===== src/rtl/alu_issue_unit.sv =====
`timescale 1ns/1ps
// alu_issue_unit: single-issue operand fetch and writeback controller in front of a clocked ALU.
// One instruction is in flight at a time; an 8x32 register file supplies operands and takes results.
module alu_issue_unit #(
   parameter int ALU_LAT = 1
) (
   input  logic        clk,
   input  logic        rst,
   input  logic [18:0] instr_in,
   input  logic        instr_valid,
   output logic        instr_ready,
   output logic [4:0]  alu_instruction,
   output logic [31:0] alu_num1,
   output logic [31:0] alu_num2,
   input  logic [31:0] alu_result,
   input  logic [3:0]  alu_flags,
   output logic [3:0]  flags_q,
   output logic        done,
   output logic        illegal,
   input  logic [2:0]  dbg_addr,
   output logic [31:0] dbg_data
);

   localparam logic [1:0] S_IDLE  = 2'd0;
   localparam logic [1:0] S_ISSUE = 2'd1;
   localparam logic [1:0] S_EXEC  = 2'd2;
   localparam logic [1:0] S_WB    = 2'd3;

   localparam logic [4:0] OP_NOP = 5'd0;
   localparam logic [4:0] OP_MAX = 5'd18;
   localparam logic [4:0] OP_CMP = 5'd18;

   localparam int CNT_W = $clog2(ALU_LAT + 1);

   logic [1:0]       state_q, state_d;
   logic [18:0]      instr_q, instr_d;
   logic [CNT_W-1:0] cnt_q, cnt_d;
   logic [4:0]       alu_op_q, alu_op_d;
   logic [31:0]      num1_q, num1_d;
   logic [31:0]      num2_q, num2_d;
   logic [3:0]       flags_d;
   logic             done_q, done_d;
   logic             illegal_q, illegal_d;
   logic             wb_en;
   logic [31:0]      rf_q [8];

   logic [4:0] op_in;
   logic [4:0] op_q;
   logic       imm_sel_q;
   logic [2:0] rd_q, rn_q, rm_q;
   logic [6:0] imm7_q;

   assign op_in     = instr_in[18:14];
   assign op_q      = instr_q[18:14];
   assign imm_sel_q = instr_q[13];
   assign rd_q      = instr_q[12:10];
   assign rn_q      = instr_q[9:7];
   assign rm_q      = instr_q[2:0];
   assign imm7_q    = instr_q[6:0];

   // NOTE: every signal gets a default at the top so no path through the case infers a latch.
   always_comb begin
      state_d   = state_q;
      instr_d   = instr_q;
      cnt_d     = cnt_q;
      alu_op_d  = alu_op_q;
      num1_d    = num1_q;
      num2_d    = num2_q;
      flags_d   = flags_q;
      done_d    = 1'b0;
      illegal_d = 1'b0;
      wb_en     = 1'b0;

      case (state_q)
         S_IDLE: begin
            if (instr_valid) begin
               instr_d = instr_in;
               if (op_in == OP_NOP) begin
                  done_d = 1'b1;
               end else if (op_in > OP_MAX) begin
                  illegal_d = 1'b1;
               end else begin
                  state_d = S_ISSUE;
               end
            end
         end
         S_ISSUE: begin
            alu_op_d = op_q;
            num1_d   = rf_q[rn_q];
            num2_d   = imm_sel_q ? {25'd0, imm7_q} : rf_q[rm_q];
            cnt_d    = CNT_W'(ALU_LAT);
            state_d  = S_EXEC;
         end
         S_EXEC: begin
            cnt_d = cnt_q - CNT_W'(1);
            if (cnt_q == CNT_W'(1)) begin
               state_d = S_WB;
            end
         end
         S_WB: begin
            // CMP updates only the status flags.
            flags_d = alu_flags;
            wb_en   = (op_q != OP_CMP);
            done_d  = 1'b1;
            state_d = S_IDLE;
         end
         default: state_d = S_IDLE;
      endcase
   end

   // NOTE: sequential state uses non-blocking assignments so every flop samples pre-edge values.
   always_ff @(posedge clk or posedge rst) begin
      if (rst) begin
         state_q   <= S_IDLE;
         instr_q   <= '0;
         cnt_q     <= '0;
         alu_op_q  <= '0;
         num1_q    <= '0;
         num2_q    <= '0;
         flags_q   <= '0;
         done_q    <= 1'b0;
         illegal_q <= 1'b0;
      end else begin
         state_q   <= state_d;
         instr_q   <= instr_d;
         cnt_q     <= cnt_d;
         alu_op_q  <= alu_op_d;
         num1_q    <= num1_d;
         num2_q    <= num2_d;
         flags_q   <= flags_d;
         done_q    <= done_d;
         illegal_q <= illegal_d;
      end
   end

   // NOTE: the register file is reset because software expects every register to read zero after reset.
   always_ff @(posedge clk or posedge rst) begin
      if (rst) begin
         for (int i = 0; i < 8; i++) begin
            rf_q[i] <= '0;
         end
      end else if (wb_en) begin
         rf_q[rd_q] <= alu_result;
      end
   end

   assign instr_ready     = (state_q == S_IDLE);
   assign alu_instruction = alu_op_q;
   assign alu_num1        = num1_q;
   assign alu_num2        = num2_q;
   assign done            = done_q;
   assign illegal         = illegal_q;
   assign dbg_data        = rf_q[dbg_addr];

endmodule


===== config.mk =====
export PLATFORM = asap7
export DESIGN_NAME = alu_issue_unit
export DESIGN_NICKNAME = d
export VERILOG_FILES = /design/src/rtl/alu_issue_unit.sv
export SDC_FILE = /design/constraint.sdc
export NUM_CORES = 1
export LEC_CHECK = 0
export BUFFER_PORTS_ARGS = -buffer_cell BUFx3_ASAP7_75t_R
export CORE_ASPECT_RATIO = 1.25
export CORE_MARGIN = 1
export CORE_UTILIZATION = 53
export CORNER = BC
export CTS_CLUSTER_SIZE = 12
export DETAILED_ROUTE_END_ITERATION = 7
export MAX_ROUTING_LAYER = M5
export PLACE_DENSITY_LB_ADDON = 0.05
export SETUP_SLACK_MARGIN = 10.0
export SYNTH_ARGS = -nofsm -noshare
export SYNTH_HDL_FRONTEND = slang
export SYNTH_SLANG_ARGS = --single-unit

===== constraint.sdc =====
# times in ps, capacitances in fF
create_clock -name clk -period 840 [get_ports clk]
set_input_delay 168 -clock clk [delete_from_list [all_inputs] [get_ports clk]]
set_output_delay 168 -clock clk [all_outputs]
set_load 2 [all_outputs]

==> impl_metrics.csv <==
group,metric,value,unit
outcome,status,"finished with violations",
outcome,violations,"max-slew violations",
clock_network,post_cts.repair.setup_buffers,0,
floorplanning,io_pins,169,
worst_setup_path,critPathKind,"primary input to primary output",
sta,hold_viol,0,
pwr,p_leak,186.8,nW
floorplanning,start_util,53.33,%
sta,skew,8.476,ps
clock_network,cts_hold_buf,0,
logic_synthesis,yosysUniqueCellTypes,31,
cells_and_area,fillers,3505,
floorplanning,die_w,24.53,um
cells_and_area,final_nets,3062,
logic_synthesis,synth_fa_ha_area_share,0,%
routing,drt-initial-drc-count,889,
sta,setup_viol,0,
routing,wl_m2,3.351,mm
sta,fin_crit_sh,81.72,%
logic_synthesis,synth_top_area_share,39.78,%
worst_setup_path,worstPathRequired,672,ps
worst_setup_path,endpoint_kind,"primary output",
logic_synthesis,yosys_warnings,1,
cells_and_area,diodes,0,
sta,rsz0062_at_grt,"false",
routing,avgRoutedWirePerCell,3.176,um
cells_and_area,area_growth,9.297,%
placed_design,io_buffers,168,
logic_synthesis,yosysMostFrequentCell,"OA21x2",
cells_and_area,fin_cells,3211,
clock_network,clockRootBuffer,"BUFx8",
worst_setup_path,crit_start,"dbg_addr[0]",
sta,relSlewSlack,-33.62,%
logic_synthesis,synth-compound-area-share,31.79,%
logic_synthesis,synth_area_per_cell,0.1269,um^2
placed_design,dp_hpwl,5.704,mm
sta,fin_tns_setup,0,ps
worst_setup_path,endpoint,"dbg_data[21]",
worst_setup_path,path_cells,"BUFx3 > BUFx6f > OA211x2 > OR3x1 > OA21x2 > BUFx3",
routing,drc_errors,0,
clock_network,h-tree-depth,2,
global_routing,grtUsageTotal,21.02,%
floorplanning,die_h,30.17,um
cells_and_area,stdcell_area,367.7,um^2
sta,fmax,1457,MHz
worst_setup_path,slowest_stage,"OA211x2",
logic_synthesis,synth_comb_area_leader,"compound AO/OA/AOI/OAI gates",
worst_setup_path,cp_common_cell,"BUFx3",
floorplanning,core,630.8,um^2
logic_synthesis,ys_ff_latch,353,
worst_setup_path,crit_buf_inv,3,
cells_and_area,multi_input_area,167.9,um^2
cells_and_area,regArea,133.8,um^2
routing,totalWireLength,10.20,mm
placed_design,place.gp.congestion,0.6379,
clock_network,cts.sinks,353,
logic_synthesis,synth_area_leaders,"DFFASRHQNx1 (40%), OA21x2 (13%), OA211x2 (11%)",
worst_setup_path,reg2reg_depth,5,
global_routing,overflow,0,
pwr,irDropWorstVdd,4052,uV
placed_design,placed_area,356.6,um^2
sta,tightest_slew,427.6,ps
clock_network,cts_buffers,35,
worst_setup_path,critPathTopFamily,"compound AO/OA/AOI/OAI gates",
worst_setup_path,slowest_delay,98,ps
global_routing,grt_max_degree,136,
logic_synthesis,yosys.area.top_type,"DFFASRHQNx1",
routing,ant_nets,0,
clock_network,clock_path_buffers,3,
cells_and_area,fin_util,58.29,%
worst_setup_path,r2r_end,"alu_num2[9]$_DFFE_PP0P_",
clock_network,ctsResizeCount,0,
floorplanning,die_area,740.1,um^2
clock_network,cts_tree,"done",
logic_synthesis,synth_top_flop_cell,"DFFASRHQNx1",
pwr,power.density,12140,nW/um^2
global_routing,grt_pass1_vias,23790,
worst_setup_path,cp_num_cells,6,
job,drv_cap,0,
routing,viasPerCell,8.586,
global_routing,grt_first_pass_wirelength,14.61,mm
logic_synthesis,ys_seq_area_share,39.78,%
logic_synthesis,yosys.area_share.simple,18.07,%
logic_synthesis,synth_xor_area_share,0.04767,%
sta,fin_crit,686.5,ps
logic_synthesis,synthTopCellsByCount,"OA21x2 (418), NAND2x1 (363), DFFASRHQNx1 (353)",
sta,slew_viol_final,92,
worst_setup_path,critPathMaxFanout,135,
routing,via_count,27570,
clock_network,worstSkewPairLatency,72,ps
logic_synthesis,synthCells,2651,
worst_setup_path,ff2ff_setup_slack,391,ps
logic_synthesis,syn_area,336.4,um^2
routing,wl_m4,1.240,mm
logic_synthesis,async_flop_share,100.0,%
hold_path,hold_class,"register to register",
placed_design,place_inst,3172,
clock_network,clkTransAtPathRegs,13,ps
cells_and_area,drive_above_1_share,33.93,%
floorplanning,row_count,104,
routing,firstDrtPassIters,6,
worst_setup_path,r2r-start,"instr_q[1]$_DFFE_PP0P_",
routing,wl_m3,5.353,mm
worst_setup_path,crit_path_start_kind,"primary input",
worst_setup_path,worstPathArrival,518,ps
-- layout by cell type (no fill, tap or decap), types with 5 or more instances in the layout --
master	n
AO21x1	240
AO32x1	25
BUFx16f	30
BUFx3	194
BUFx6f	7
BUFx8	5
DFFASRHQNx1	353
INVx1	348
NAND2x1	363
NOR2x1	49
OA211x2	331
OA21x2	418
OR2x2	14
OR3x1	195
OR4x1	44
TIEHIx1	353
-- per-stage QoR --
step	hold slack, ps	power [mW]	setup slack (ps)
2_1_floorplan	41.89	3.429	337.4
3_3_place_gp	44.31	3.778	241.5
3_5_place_dp	45.19	3.799	237.6
4_1_cts	45.59	4.414	239.8
5_1_grt	47.78	4.571	212.9
6_report	45.85	4.463	153.5
-- where the power goes --
part           switching [mW]  leakage, nW  internal [mW]
logic                    1.13          135           1.32
clock network           0.260         11.0          0.357
registers               0.288         41.3           1.10
-- how the worst min path moves through the flow --
stage                         endpoint               startpoint  depth (start not counted)
3_3_place_gp   alu_num2[4]$_DFFE_PP0P_  alu_num2[4]$_DFFE_PP0P_                          1
5_1_grt        alu_num2[4]$_DFFE_PP0P_  alu_num2[4]$_DFFE_PP0P_                          1
6_report       alu_num2[4]$_DFFE_PP0P_  alu_num2[4]$_DFFE_PP0P_                          1
4_1_cts        alu_num2[4]$_DFFE_PP0P_  alu_num2[4]$_DFFE_PP0P_                          1
2_1_floorplan  alu_num2[4]$_DFFE_PP0P_  alu_num2[4]$_DFFE_PP0P_                          1
3_5_place_dp   alu_num2[4]$_DFFE_PP0P_  alu_num2[4]$_DFFE_PP0P_                          1
-- worst reg2reg max path, stage delays in order, from the launching register on --
cell	delay, ps
DFFASRHQNx1	38
BUFx3	45
INVx1	124
NAND2x1	153
OA21x2	51
AO32x1	18
-- logic make-up after synthesis --
| logic type | count (synthesis) |
|---|---|
| other cells | 1 |
| simple gates | 682 |
| compound gates | 1024 |
| buf+inv | 590 |
| xor+xnor | 1 |
| flops | 353 |
-- state kept, by name, summed over array words and instances (netlist names) --
register	count
flags_q	4
cnt_q	1
illegal	1
alu_instruction	5
state_q	2
instr_q	19
done	1
rf_q	256
alu_num2	32
alu_num1	32
-- final cells by class --
| class | count | share of cell area (%) |
|---|---|---|
| Inverter | 350 | 4.187 |
| Tie cell | 353 | 4.199 |
| Clock buffer | 35 | 2.855 |
| Timing Repair Buffer | 201 | 4.893 |
| Clock inverter | 4 | 0.1467 |
| Sequential cell | 353 | 36.39 |
| Multi-Input combinational cell | 1707 | 45.67 |
| Tap cell | 208 | 1.650 |
-- layer usage --
metal  track usage [%]  share of wire (%)
M2               36.33                 33
M3               36.02                 52
M4               3.061                 12
M5               2.695                2.5
M6                   -                  0
M7                   -                  0
Note: power is estimated with default switching activity, not from simulation.
